--- src/rtl/bus_protocol_rr_arbiter_pkg.sv ---
// Shared types for the bus arbiter: the common bus word and arbiter-local
// types (FSM states, strobe width).
package phy_types_pkg;
    typedef logic [31:0] word_t;
endpackage

package bus_arb_pkg;
    typedef phy_types_pkg::word_t word_t;

    localparam int STROBE_W = 4;
    typedef logic [STROBE_W-1:0] strobe_t;

    typedef enum logic {
        IDLE = 1'b0,
        BUSY = 1'b1
    } arb_state_e;
endpackage

--- src/rtl/bus_protocol_rr_arbiter_if.sv ---
// Requester-side register/memory bus. The protocol side issues ren/wen with
// addr/wdata/strobe and holds them until request_stall drops.
interface bus_protocol_if;
    import bus_arb_pkg::*;

    word_t   addr;
    word_t   wdata;
    word_t   rdata;
    strobe_t strobe;
    logic    ren;
    logic    wen;
    logic    request_stall;
    logic    error;

    // Requester (master) view: drives the request, samples the response.
    modport protocol (
        output addr, wdata, strobe, ren, wen,
        input  request_stall, rdata, error
    );

    // Slave view: samples the request, drives the response.
    modport peripheral (
        input  addr, wdata, strobe, ren, wen,
        output request_stall, rdata, error
    );
endinterface

--- src/rtl/bus_protocol_rr_arbiter_counter.sv ---
// Generic up-counter with synchronous clear (clear wins over enable).
module socetlib_counter #(
    parameter int NBITS = 16
) (
    input  logic             clk,
    input  logic             n_rst,
    input  logic             clear,
    input  logic             count_enable,
    output logic [NBITS-1:0] count_out
);
    logic [NBITS-1:0] count_q;

    // Count register: async reset, then clear, then increment.
    always_ff @(posedge clk or negedge n_rst) begin
        // NOTE: state registers use non-blocking assignments so every flop updates from pre-edge values.
        if (!n_rst) begin
            count_q <= '0;
        end else if (clear) begin
            count_q <= '0;
        end else if (count_enable) begin
            count_q <= count_q + NBITS'(1);
        end
    end

    assign count_out = count_q;
endmodule

--- src/rtl/bus_protocol_rr_arbiter_picker.sv ---
// Round-robin priority picker: finds the first active requester after
// last_grant_i, wrapping modulo NUM_REQ.
module rr_priority_picker #(
    parameter int NUM_REQ = 2,
    parameter int IDX_W   = $clog2(NUM_REQ)
) (
    input  logic [NUM_REQ-1:0] active_i,
    input  logic [IDX_W-1:0]   last_grant_i,
    output logic [IDX_W-1:0]   grant_o,
    output logic               valid_o
);
    logic [IDX_W-1:0] cand;

    // Scan from the farthest candidate to the nearest so the nearest active
    // requester after last_grant_i is the one that sticks.
    always_comb begin
        // NOTE: every output gets a default before the search loop so no latch is inferred.
        grant_o = '0;
        valid_o = 1'b0;
        cand    = '0;
        for (int off = NUM_REQ; off >= 1; off--) begin
            cand = IDX_W'((int'(last_grant_i) + off) % NUM_REQ);
            if (active_i[cand]) begin
                grant_o = cand;
                valid_o = 1'b1;
            end
        end
    end
endmodule

--- src/rtl/bus_protocol_rr_arbiter.sv ---
// Round-robin arbiter sharing one downstream bus_protocol_if among NUM_REQ
// requesters. A grant is held for the whole transaction and released on
// completion, abort, illegal request (ren and wen together) or stall timeout.
module bus_protocol_rr_arbiter
    import bus_arb_pkg::*;
#(
    parameter int NUM_REQ        = 2,
    parameter int TIMEOUT_CYCLES = 1024
) (
    input  logic                         clk,
    input  logic                         n_rst,
    input  logic [NUM_REQ-1:0]           req_ren,
    input  logic [NUM_REQ-1:0]           req_wen,
    input  word_t [NUM_REQ-1:0]          req_addr,
    input  word_t [NUM_REQ-1:0]          req_wdata,
    input  strobe_t [NUM_REQ-1:0]        req_strobe,
    output logic [NUM_REQ-1:0]           req_stall,
    output logic [NUM_REQ-1:0]           req_error,
    output word_t                        req_rdata,
    bus_protocol_if.protocol             out_if,
    output logic [$clog2(NUM_REQ)-1:0]   grant_idx
);
    localparam int               IDX_W        = $clog2(NUM_REQ);
    localparam logic [IDX_W-1:0] LAST_IDX     = IDX_W'(NUM_REQ - 1);
    localparam logic [15:0]      TIMEOUT_LAST = 16'(TIMEOUT_CYCLES - 1);

    arb_state_e       state_q, state_d;
    logic [IDX_W-1:0] grant_q, grant_d;
    logic [IDX_W-1:0] last_q, last_d;

    logic [NUM_REQ-1:0] active;
    logic [IDX_W-1:0]   pick_idx;
    logic               pick_valid;
    logic [15:0]        stall_cnt;
    logic               cnt_clear;
    logic               cnt_enable;
    logic               timeout_hit;
    logic               g_ren, g_wen;
    logic               release_bus;

    assign active    = req_ren | req_wen;
    assign g_ren     = req_ren[grant_q];
    assign g_wen     = req_wen[grant_q];
    assign grant_idx = grant_q;

    rr_priority_picker #(
        .NUM_REQ (NUM_REQ),
        .IDX_W   (IDX_W)
    ) u_picker (
        .active_i     (active),
        .last_grant_i (last_q),
        .grant_o      (pick_idx),
        .valid_o      (pick_valid)
    );

    // Watchdog counts consecutive stalled BUSY cycles; held at zero in IDLE.
    assign cnt_clear   = (state_q == IDLE);
    assign cnt_enable  = (state_q == BUSY) && out_if.request_stall;
    assign timeout_hit = (stall_cnt == TIMEOUT_LAST);

    socetlib_counter #(
        .NBITS (16)
    ) u_timeout (
        .clk          (clk),
        .n_rst        (n_rst),
        .clear        (cnt_clear),
        .count_enable (cnt_enable),
        .count_out    (stall_cnt)
    );

    // FSM state, current grant and round-robin pointer; requester 0 wins first after reset.
    always_ff @(posedge clk or negedge n_rst) begin
        if (!n_rst) begin
            state_q <= IDLE;
            grant_q <= '0;
            last_q  <= LAST_IDX;
        end else begin
            state_q <= state_d;
            grant_q <= grant_d;
            last_q  <= last_d;
        end
    end

    // Next state, downstream mux and per-requester responses.
    always_comb begin
        state_d       = state_q;
        grant_d       = grant_q;
        last_d        = last_q;
        release_bus   = 1'b0;
        req_stall     = '1;
        req_error     = '0;
        req_rdata     = '0;
        out_if.addr   = '0;
        out_if.wdata  = '0;
        out_if.strobe = '0;
        out_if.ren    = 1'b0;
        out_if.wen    = 1'b0;

        case (state_q)
            IDLE: begin
                if (pick_valid) begin
                    grant_d = pick_idx;
                    state_d = BUSY;
                end
            end

            BUSY: begin
                out_if.addr   = req_addr[grant_q];
                out_if.wdata  = req_wdata[grant_q];
                out_if.strobe = req_strobe[grant_q];
                out_if.ren    = g_ren;
                out_if.wen    = g_wen;
                req_rdata     = out_if.rdata;

                if (g_ren && g_wen) begin
                    // Illegal request: keep it off the bus, fail it locally.
                    out_if.ren         = 1'b0;
                    out_if.wen         = 1'b0;
                    req_stall[grant_q] = 1'b0;
                    req_error[grant_q] = 1'b1;
                    release_bus        = 1'b1;
                end else if (!(g_ren || g_wen)) begin
                    // Requester withdrew: release silently.
                    release_bus = 1'b1;
                end else if (!out_if.request_stall) begin
                    req_stall[grant_q] = 1'b0;
                    req_error[grant_q] = out_if.error;
                    release_bus        = 1'b1;
                end else if (timeout_hit) begin
                    // Hung slave: drop the enables and force an error completion.
                    out_if.ren         = 1'b0;
                    out_if.wen         = 1'b0;
                    req_stall[grant_q] = 1'b0;
                    req_error[grant_q] = 1'b1;
                    release_bus        = 1'b1;
                end
            end

            default: state_d = IDLE;
        endcase

        // Every exit from BUSY advances the pointer so no requester is starved.
        if (release_bus) begin
            state_d = IDLE;
            last_d  = grant_q;
        end
    end
endmodule

--- src/flat_wrapper.sv ---
// flat-port wrapper written by rule: the top's interface ports become plain ports
module bus_protocol_rr_arbiter_flat import bus_arb_pkg::*;
#(
    parameter int NUM_REQ        = 2,
    parameter int TIMEOUT_CYCLES = 1024
)
  (clk, n_rst, req_ren, req_wen, req_addr, req_wdata, req_strobe, req_stall, req_error, req_rdata, grant_idx, out_if_addr, out_if_wdata, out_if_strobe, out_if_ren, out_if_wen, out_if_request_stall, out_if_rdata, out_if_error);
  bus_protocol_if out_if_i ();
  input  logic clk;
  input  logic n_rst;
  input  logic [NUM_REQ-1:0] req_ren;
  input  logic [NUM_REQ-1:0] req_wen;
  input  word_t [NUM_REQ-1:0] req_addr;
  input  word_t [NUM_REQ-1:0] req_wdata;
  input  strobe_t [NUM_REQ-1:0] req_strobe;
  output logic [NUM_REQ-1:0] req_stall;
  output logic [NUM_REQ-1:0] req_error;
  output word_t req_rdata;
  output logic [$clog2(NUM_REQ)-1:0] grant_idx;
  output wire logic [$bits(out_if_i.addr)-1:0] out_if_addr;
  output wire logic [$bits(out_if_i.wdata)-1:0] out_if_wdata;
  output wire logic [$bits(out_if_i.strobe)-1:0] out_if_strobe;
  output wire logic [$bits(out_if_i.ren)-1:0] out_if_ren;
  output wire logic [$bits(out_if_i.wen)-1:0] out_if_wen;
  input wire logic [$bits(out_if_i.request_stall)-1:0] out_if_request_stall;
  input wire logic [$bits(out_if_i.rdata)-1:0] out_if_rdata;
  input wire logic [$bits(out_if_i.error)-1:0] out_if_error;
  assign out_if_addr = out_if_i.addr;
  assign out_if_wdata = out_if_i.wdata;
  assign out_if_strobe = out_if_i.strobe;
  assign out_if_ren = out_if_i.ren;
  assign out_if_wen = out_if_i.wen;
  assign out_if_i.request_stall = out_if_request_stall;
  assign out_if_i.rdata = out_if_rdata;
  assign out_if_i.error = out_if_error;
  bus_protocol_rr_arbiter #(.NUM_REQ(NUM_REQ), .TIMEOUT_CYCLES(TIMEOUT_CYCLES)) u_core (.clk(clk), .n_rst(n_rst), .req_ren(req_ren), .req_wen(req_wen), .req_addr(req_addr), .req_wdata(req_wdata), .req_strobe(req_strobe), .req_stall(req_stall), .req_error(req_error), .req_rdata(req_rdata), .out_if(out_if_i), .grant_idx(grant_idx));
endmodule
--- config.mk ---
export PLATFORM = asap7
export DESIGN_NAME = bus_protocol_rr_arbiter_flat
export DESIGN_NICKNAME = d
export VERILOG_FILES = /design/src/rtl/bus_protocol_rr_arbiter_pkg.sv /design/src/rtl/bus_protocol_rr_arbiter_if.sv /design/src/rtl/bus_protocol_rr_arbiter_counter.sv /design/src/rtl/bus_protocol_rr_arbiter_picker.sv /design/src/rtl/bus_protocol_rr_arbiter.sv /design/src/flat_wrapper.sv
export SDC_FILE = /design/constraint.sdc
export NUM_CORES = 1
export LEC_CHECK = 0
export BUFFER_PORTS_ARGS = -buffer_cell BUFx2_ASAP7_75t_R
export CORE_MARGIN = 0.75
export CORE_UTILIZATION = 30
export CORNER = TC
export CTS_CLUSTER_SIZE = 14
export DETAILED_ROUTE_END_ITERATION = 16
export PLACE_DENSITY_LB_ADDON = 0.15
export SETUP_SLACK_MARGIN = 15.0
export SYNTH_ARGS = -nofsm -noshare
export SYNTH_HDL_FRONTEND = slang
export SYNTH_SLANG_ARGS = --single-unit
--- constraint.sdc ---
# times in ps, capacitances in fF
create_clock -name clk -period 320 [get_ports clk]
set_input_delay 48 -clock clk [delete_from_list [all_inputs] [get_ports clk]]
set_output_delay 48 -clock clk [all_outputs]
set_load 5 [all_outputs]
==> flow_summary.yaml, run 1 <==
cts:
  clock_path_buffers: 2
  clkSinkCount: 19
  clock-root-buffer: "BUFx4"
  cts_tree: "done"
  h-tree-depth: 1
  insertion_delay_ps: 51
  numCtsBuffers: 3
  clk_pin_slew_ps: 21
route:
  dr.pass1.iters: 3
  drcViolationCount: 0
  drtIter0Drc: 90
  ant_nets: 0
  wl_per_cell_um: 1.93
  num_vias: 4759
  via_per_inst: 6.14
  drt_wl_total_um: 1500
place:
  place_hpwl_um: 1100
  pre_cts_ws_ps: 18.7
  gp_congestion: 0.568
  numPortBuffers: 282
yosys:
  yosys_warnings: 1
  ys.flop_type: "DFFASRHQNx1"
  ys_ff_latch: 19
  synth_top_area_share_pct: 39.7
  synth_cell_types: 24
  netlist_area_um2: 38.8
  syn_inst: 375
  synth_top_cells_by_area: "AND2x2 40%, DFFASRHQNx1 19%, AO21x1 17%"
  synthArstFlopShare_pct: 100
  synth_top_cell_by_area: "AND2x2"
  ys_seq_area_share_pct: 18.6
  synth.avg_cell_area_um2: 0.103
cells_and_area:
  area_growth_pct: 92.7
  finish.net_count: 870
  register_area_um2: 7.20
  drive_gt1_share_pct: 75.9
  n_antenna_cell: 0
  final_cell_mix: "209 x BUFx2, 119 x AND2x2, 74 x AO21x1"
  n_fill_cell: 645
  mostFrequentLayoutCell: "BUFx2"
  multi_input_area_um2: 32.4
setup_path:
  cp-start-kind: "register"
  required_ps: 272
  crit_type: "reg2out"
  path_max_fanout: 4
  arrival_ps: 299
  worst_setup_path_end_kind: "output port"
global_route:
  grt_start_max_net_pins: 47
  grt_pass1_vias: 4689
  grt_usage_pct: 10.3
  grt_remaining_overflow: 0
  grt_first_pass_wirelength_um: 2230
timing:
  tightest_slew_ps: 91.6
  setup_tns_ps: -717
  finalMaxSlewViolations: 0
  worst_slack_ps: -27.1
  fmax_mhz: 2880
  finalHoldViolCount: 0
  max-slew-margin-rel_pct: 71.4
  fin_crit_ps: 347
  rsz0062_at_grt: "true"
  fin_crit_sh_pct: 108
  setup_viol: 68
  clock_skew_ps: 2.74
floorplanning:
  rows: 41
  initial_core_util_pct: 30.9
  design.core.area_um2: 126
  die_area_um2: 166
  io_pins: 283
  die_x_um: 12.9
  die_h_um: 12.9
flow_run:
  maxCapViolations: 0
pwr:
  leakagePower_nw: 78.4
  finalPower_mw: 1.59
  p_per_area_mw_per_mm2: 21300
  peakVddDrop_mv: 5.94
status:
  outcome: "finished with violations"
  violations: "negative setup slack"
min_path:
  hp-class: "in2async"
==> registers in the layout (all words and copies together) (netlist names) <==
register,count
u_core.u_timeout.count_out,16
u_core.grant_idx,1
u_core.last_q,1
u_core.state_q,1
==> cells by family after synthesis <==
kind of cell              synth area share (%)
DFF                                       18.6
xor gates and xnor gates                  2.89
AOI/OAI and AO/OA                         20.0
and+or+nand+nor                           52.1
other                                    0.113
buffers and inverters                     6.35
==> power by group <==
group          switching (mW)  internal, mW
registers             0.00904        0.0607
logic                   0.691         0.787
clock network          0.0214        0.0201
==> critical path: stages (launching register included) <==
cell and delay (ps):
DFFASRHQNx1 68, OR4x1 46, NOR3x1 19, AOI21x1 20, AND2x2 28, OR4x1 40, BUFx3 26
==> cell type report <==
cell class / count / area share (%)
Tap cell: 82 / 3.20
Multi-Input combinational cell: 318 / 43.4
Sequential cell: 19 / 9.64
Inverter: 8 / 0.507
Clock buffer: 4 / 0.507
Timing Repair Buffer: 325 / 41.7
Tie cell: 19 / 1.11
==> per-layer routing <==
layer / vias up / wire length [um] / track usage [%] / share of wire, %
M4: 202 / 190 / 3.26 / 13
M1: 1835 / - / - / -
M6: 0 / 0 / 0 / 0
M3: 460 / 676 / 20.7 / 45
M5: 4 / 157 / 5.13 / 10
M2: 2258 / 471 / 21.3 / 31
M7: - / 0 / 0 / 0
==> stage by stage <==
step                      area, um^2  std cells  utilization [%]  hold WS, ps
after detailed placement        62.3        747             49.6         60.7
after CTS                       73.9        769             58.9         5.46
final                           74.8        775             59.5         3.50
after floorplan                 39.6        393                -         21.3
after global placement          62.3        747             49.6         60.5
after global routing            74.8        775             59.5         4.60
==> path summary, 6_finish.rpt <==
path / slack [ps] / endpoint / startpoint / cells after the start
setup / recovery: -27 / req_stall[0] / u_core.u_timeout.count_out[5]$_DFFE_PN0P_ / 6
hold / removal: 4 / u_core.u_timeout.count_out[0]$_DFFE_PN0P_ / n_rst / 1
setup reg to reg: 29 / u_core.u_timeout.count_out[14]$_DFFE_PN0P_ / u_core.u_timeout.count_out[5]$_DFFE_PN0P_ / 6
hold reg to reg: 60 / u_core.last_q$_DFFE_PN1P_ / u_core.last_q$_DFFE_PN1P_ / 1
max in group asynchronous: 267 / u_core.last_q$_DFFE_PN1P_ / n_rst / 1
min in group clk: 36 / u_core.u_timeout.count_out[9]$_DFFE_PN0P_ / out_if_request_stall / 3
==> Yosys cell counts, drive strengths merged (2+ instances only) <==
| cell | number |
|---|---|
| OR4 | 5 |
| BUF | 29 |
| DFFASRHQN | 19 |
| XNOR2 | 2 |
| NOR2 | 2 |
| OAI21 | 3 |
| OR5 | 3 |
| AND2 | 177 |
| OR3 | 3 |
| OR2 | 9 |
| NAND2 | 11 |
| INV | 8 |
| AO21 | 74 |
| AND3 | 13 |
| AOI211 | 2 |
| XOR2 | 5 |
| AOI21 | 3 |
| AND5 | 2 |
==> repair_timing <==
| action | CTS | global route |
|---|---|---|
| hold buffers | 0 | 0 |
| setup buffers | 11 | 5 |
| gates resized for setup | 290 | 9 |
| gates cloned | 7 | 3 |
| pin swaps | 62 | 4 |
| setup endpoints to repair | 107 | 106 |
(Power assumes the default switching activity.)
==> run 2: changes to the inputs <==
--- a/config.mk
+++ b/config.mk
@@ -13,6 +13,7 @@
 export DETAILED_ROUTE_END_ITERATION = 16
 export PLACE_DENSITY_LB_ADDON = 0.15
 export SETUP_SLACK_MARGIN = 15.0
+export SKIP_CTS_REPAIR_TIMING = 1
 export SYNTH_ARGS = -nofsm -noshare
 export SYNTH_HDL_FRONTEND = slang
 export SYNTH_SLANG_ARGS = --single-unit
==> run 2 against run 1 <==
The flow still finishes with violations (negative setup slack). Sequential share of layout area is 0.080 points lower. Sequential power barely moved. Combinational power rose by 3%. Critical path depth did not move. Maximum frequency is 2.3% lower. Die area unchanged. Global-route usage down 1.4 points. Cell count up 0.52%. Core utilization increased by 0.50 points. Critical path type unchanged.
==> flow_summary.yaml, run 2 (synthesis results as in run 1) <==
cells_and_area:
  finish.net_count: 874
  fin_util_pct: 60.0
  n_antenna_cell: 0
  largest_register_ffs: 16
  drive_gt1_share_pct: 75.9
  fin_area_um2: 75.4
  area_growth_pct: 94.3
  mostFrequentLayoutCell: "BUFx2"
  final_cell_mix: "209 x BUFx2, 138 x AND2x2, 77 x BUFx6f"
route:
  via_per_inst: 6.07
  ant_nets: 0
  wl_per_cell_um: 1.94
  drtIter0Drc: 85
  num_vias: 4725
  drt_wl_total_um: 1510
  drcViolationCount: 0
  dr.pass1.iters: 3
status:
  violations: "negative setup slack"
  outcome: "finished with violations"
setup_path:
  cp-start-kind: "register"
  worst_setup_path_end_kind: "output port"
  required_ps: 272
  max_stage_delay_ps: 68
  path_cells: "OR4x1 > NOR3x1 > AOI21x1 > AND2x2 > OR4x1 > BUFx3"
  crit_top_cell: "OR4x1"
  arrival_ps: 307
  crit_type: "reg2out"
  slowest_stage: "DFFASRHQNx1"
  path_max_fanout: 4
timing:
  fin_crit_ps: 355
  finalMaxSlewViolations: 0
  finalHoldViolCount: 0
  worst_slack_ps: -35.2
  tightest_slew_ps: 90.6
  fin_crit_sh_pct: 111
  clock_skew_ps: 2.79
  fmax_mhz: 2820
  rsz0062_at_grt: "true"
  max-slew-margin-rel_pct: 71.7
  setup_viol: 73
pwr:
  sw_frac_of_total_pct: 44.4
  peakVddDrop_mv: 6.29
  clock_power_share_pct: 2.5
  pwr-share-comb_pct: 93.2
  p_switching_uw: 728
  p_seq_share_pct: 4.2
  p_int_uw: 911
  p_per_area_mw_per_mm2: 21700
  leakagePower_nw: 79.7
  finalPower_mw: 1.64
place:
  gp_congestion: 0.568
  numPortBuffers: 282
  place_hpwl_um: 1100
  placed_area_um2: 62.3
floorplanning:
  design.core.area_um2: 126
  initial_core_util_pct: 30.9
  die_h_um: 12.9
  rows: 41
  die_x_um: 12.9
  io_pins: 283
  die_area_um2: 166
global_route:
  grt_remaining_overflow: 0
  grt_pass1_vias: 4339
  grt_usage_pct: 8.92
  grt_first_pass_wirelength_um: 1970
  grt_start_max_net_pins: 47
cts:
  clock_path_buffers: 2
  h-tree-depth: 1
  clk_pin_slew_ps: 21
  insertion_delay_ps: 51
  clkSinkCount: 19
  numCtsBuffers: 3
  cts_tree: "done"
  clock-root-buffer: "BUFx4"
flow_run:
  maxCapViolations: 0
min_path:
  hp-class: "in2async"
==> run 2: metrics by stage <==
stage	setup slack (ps)	instances	hold slack (ps)	TNS, ps
6_report	-35.2	779	3.55	-892
5_1_grt	-47.3	779	4.60	-1616
4_1_cts	-40.5	751	5.46	-1315
3_5_place_dp	18.7	747	60.7	0
3_3_place_gp	21.5	747	60.5	0
2_1_floorplan	15.8	393	21.3	0
==> run 2: worst paths after layout <==
check                                                          start                                    endpoint  slack [ps]  depth (start not counted)
hold reg to reg                            u_core.last_q$_DFFE_PN1P_                   u_core.last_q$_DFFE_PN1P_          60                          1
max in group asynchronous                                      n_rst                   u_core.last_q$_DFFE_PN1P_         268                          1
setup / recovery           u_core.u_timeout.count_out[5]$_DFFE_PN0P_                                req_stall[0]         -35                          6
hold / removal                                                 n_rst   u_core.u_timeout.count_out[1]$_DFFE_PN0P_           4                          1
min in group clk                                out_if_request_stall  u_core.u_timeout.count_out[10]$_DFFE_PN0P_          40                          3
setup reg to reg           u_core.u_timeout.count_out[5]$_DFFE_PN0P_  u_core.u_timeout.count_out[14]$_DFFE_PN0P_          29                          6
==> run 2: routing by layer <==
| layer | vias up | wire length [um] | track usage [%] |
|---|---|---|---|
| M1 | 1843 | - | - |
| M2 | 2235 | 500 | 19.4 |
| M3 | 451 | 690 | 16.8 |
| M4 | 196 | 175 | 2.82 |
| M5 | 0 | 146 | 4.90 |
| M6 | 0 | 0 | 0 |
| M7 | - | 0 | 0 |
==> run 2: final cells by class <==
type / count / area [um^2]
clock buffer: 4 / 0.379
fill: 643 / 50.2
inverter: 8 / 0.379
multi-input combinational: 318 / 31.3
sequential: 19 / 7.20
tap: 82 / 2.39
tie: 19 / 0.831
timing repair buffer: 329 / 32.9
==> run 2: worst max-delay path, delay by kind of cell, from the launching register on <==
kind	cells	cell delay (ps)
simple gates	4	136
compound gates	1	24
flops	1	68
buf+inv	1	26
==> run 2: power by group through the flow <==
| stage | Sequential, mW | Clock, mW | Combinational [mW] |
|---|---|---|---|
| global placement | 0.0720 | 0 | 1.08 |
| detailed placement | 0.0724 | 0 | 1.08 |
| finish | 0.0697 | 0.0414 | 1.53 |
| floorplan | 0.0694 | 0 | 0.837 |
| CTS | 0.0709 | 0.0422 | 1.09 |
| global route | 0.0705 | 0.0442 | 1.57 |
==> run 3: changes to the inputs <==
--- a/config.mk
+++ b/config.mk
@@ -5,6 +5,7 @@
 export SDC_FILE = /design/constraint.sdc
 export NUM_CORES = 1
 export LEC_CHECK = 0
+export ABC_AREA = 1
 export BUFFER_PORTS_ARGS = -buffer_cell BUFx2_ASAP7_75t_R
 export CORE_MARGIN = 0.75
 export CORE_UTILIZATION = 30
==> run 3 against run 2 <==
First-iteration DRC count shrank 78%. Clock power rose by 9.4%. Clock skew grew 1.2 ps. Combinational power is 36% lower. Non-clock buffer count decreased by 20. Worst hold slack gained 0.96 ps. The run still ends with negative setup slack unresolved. Maximum frequency increased by 0.80%. Largest power group unchanged. Sequential power is 11% higher. Critical path type unchanged. Global-route usage grew 0.60 points. Cell count fell by 17%. Wire length is 19% lower.
==> flow_summary.yaml, run 3 <==
timing:
  holdWs_ps: 4.51
  fin_crit_sh_pct: 110
  max-slew-margin-rel_pct: 71.6
  setup_tns_ps: -1967
  fin_crit_ps: 352
  worst_slack_ps: -32.4
  setup_viol: 73
  fmax_mhz: 2840
  tightest_slew_ps: 90.9
  finalMaxSlewViolations: 0
  rsz0062_at_grt: "true"
  clock_skew_ps: 3.98
  finalHoldViolCount: 0
setup_path:
  worst_setup_path_end_kind: "output port"
  required_ps: 272
  arrival_ps: 304
  cp-start-kind: "register"
  path_max_fanout: 70
  crit_type: "reg2out"
cells_and_area:
  n_antenna_cell: 0
  finalNonFillerCells: 645
  mostFrequentLayoutCell: "BUFx2"
  largest_register_ffs: 16
  drive_gt1_share_pct: 67.7
  multi_input_area_um2: 22.6
  area_growth_pct: 82.4
  final_cell_mix: "215 x BUFx2, 91 x BUFx3, 61 x AO22x1"
  n_fill_cell: 576
  fin_area_um2: 58.7
  register_area_um2: 7.20
  fin_util_pct: 55.5
  finish.net_count: 746
place:
  place_hpwl_um: 1040
  post-place-cells: 624
  gp_congestion: 0.583
  placed_area_um2: 54.9
  numPortBuffers: 282
  pre_cts_ws_ps: 12.5
global_route:
  grt_remaining_overflow: 0
  grt_pass1_vias: 3660
  grt_first_pass_wirelength_um: 1730
  grt_usage_pct: 9.52
  grt_start_max_net_pins: 71
floorplanning:
  initial_core_util_pct: 30.4
  die_area_um2: 141
  io_pins: 283
  rows: 38
  die_h_um: 11.9
  design.core.area_um2: 106
  die_x_um: 11.9
yosys:
  synthArstFlopShare_pct: 100
  synth_common_cells: "68 x AO22x1, 39 x AND2x2, 19 x BUFx2, 19 x DFFASRHQNx1, 19 x NAND2x1"
  synth_top_area_share_pct: 27.7
  synth.avg_cell_area_um2: 0.123
  yosys_warnings: 1
  ys_seq_area_share_pct: 22.4
  synth_top_cells_by_area: "AO22x1 28%, DFFASRHQNx1 22%, AND2x2 11%"
  ys_ff_latch: 19
  syn_inst: 261
  synth_cell_types: 28
  netlist_area_um2: 32.2
  ys.flop_type: "DFFASRHQNx1"
  yosysMostFrequentCell: "AO22x1"
  synth_top_cell_by_area: "AO22x1"
route:
  drtIter0Drc: 19
  ant_nets: 0
  via_per_inst: 6.03
  dr.pass1.iters: 3
  wl_per_cell_um: 1.91
  drcViolationCount: 0
  drt_wl_total_um: 1230
  num_vias: 3891
cts:
  insertion_delay_ps: 47
  clkSinkCount: 19
  clock-root-buffer: "BUFx2"
  clock_path_buffers: 2
  clk_pin_slew_ps: 34
  cts_tree: "done"
  numCtsBuffers: 3
  h-tree-depth: 1
pwr:
  peakVddDrop_mv: 9.68
  finalPower_mw: 1.10
  p_per_area_mw_per_mm2: 18800
  leakagePower_nw: 50.1
flow_run:
  maxCapViolations: 0
min_path:
  hp-class: "in2async"
status:
  outcome: "finished with violations"
  violations: "negative setup slack"
-- run 3: changes by cell type after synthesis, sizes merged, moves of 10 or more --
| cell | previous run | this run |
|---|---|---|
| NOR2 | 2 | 17 |
| INV | 8 | 18 |
| AO21 | 74 | 7 |
| AO22 | 0 | 68 |
| NAND2 | 11 | 25 |
| AND2 | 177 | 41 |
-- run 3: critical path: stages (launching register included) --
cell and delay (ps):
DFFASRHQNx1 101, INVx2 25, NOR2x1 16, BUFx10 33, AO22x2 40, BUFx2 28
-- run 3: report_power, final --
group	switching, mW	total (mW)	internal (mW)	leakage [nW]
clock network	0.0226	0.0453	0.0228	0.512
registers	0.0162	0.0772	0.0610	2.81
logic	0.566	0.982	0.417	46.8
-- run 3: layout make-up --
class	instances	area share [%]
clock buffer	4	0.720
inverter	18	1.46
multi-input combinational	200	38.4
sequential	19	12.3
tap	76	3.77
tie	19	1.42
timing repair buffer	309	42.0
-- run 3: layer usage --
metal	share of wire [%]	wire, um	global-route usage (%)
M6	0	0	0
M3	43	535	18.9
M2	28	345	18.9
M5	12	148	5.13
M7	0	0	0
M4	16	203	3.87
-- run 3: final timing paths --
| kind | startpoint | cells after the start | slack [ps] | to |
|---|---|---|---|---|
| worst max-delay path | u_core.grant_idx$_DFFE_PN0P_ | 5 | -32 | out_if_wdata[0] |
| worst min-delay path | n_rst | 1 | 5 | u_core.u_timeout.count_out[3]$_DFFE_PN0P_ |
| worst max register to register | u_core.grant_idx$_DFFE_PN0P_ | 8 | 52 | u_core.last_q$_DFFE_PN1P_ |
| worst min register to register | u_core.u_timeout.count_out[5]$_DFFE_PN0P_ | 1 | 59 | u_core.u_timeout.count_out[5]$_DFFE_PN0P_ |
| max in group asynchronous | n_rst | 1 | 264 | u_core.last_q$_DFFE_PN1P_ |
| min in group clk | req_wen[0] | 3 | 32 | u_core.grant_idx$_DFFE_PN0P_ |
-- run 3: logic make-up after synthesis --
| group | after synthesis | share of synthesized area, % |
|---|---|---|
| AND/OR/NAND/NOR | 107 | 33.0 |
| AO/OA/AOI/OAI | 93 | 36.2 |
| flip-flops | 19 | 22.4 |
| buffers and inverters | 41 | 8.29 |
| other | 1 | 0.136 |
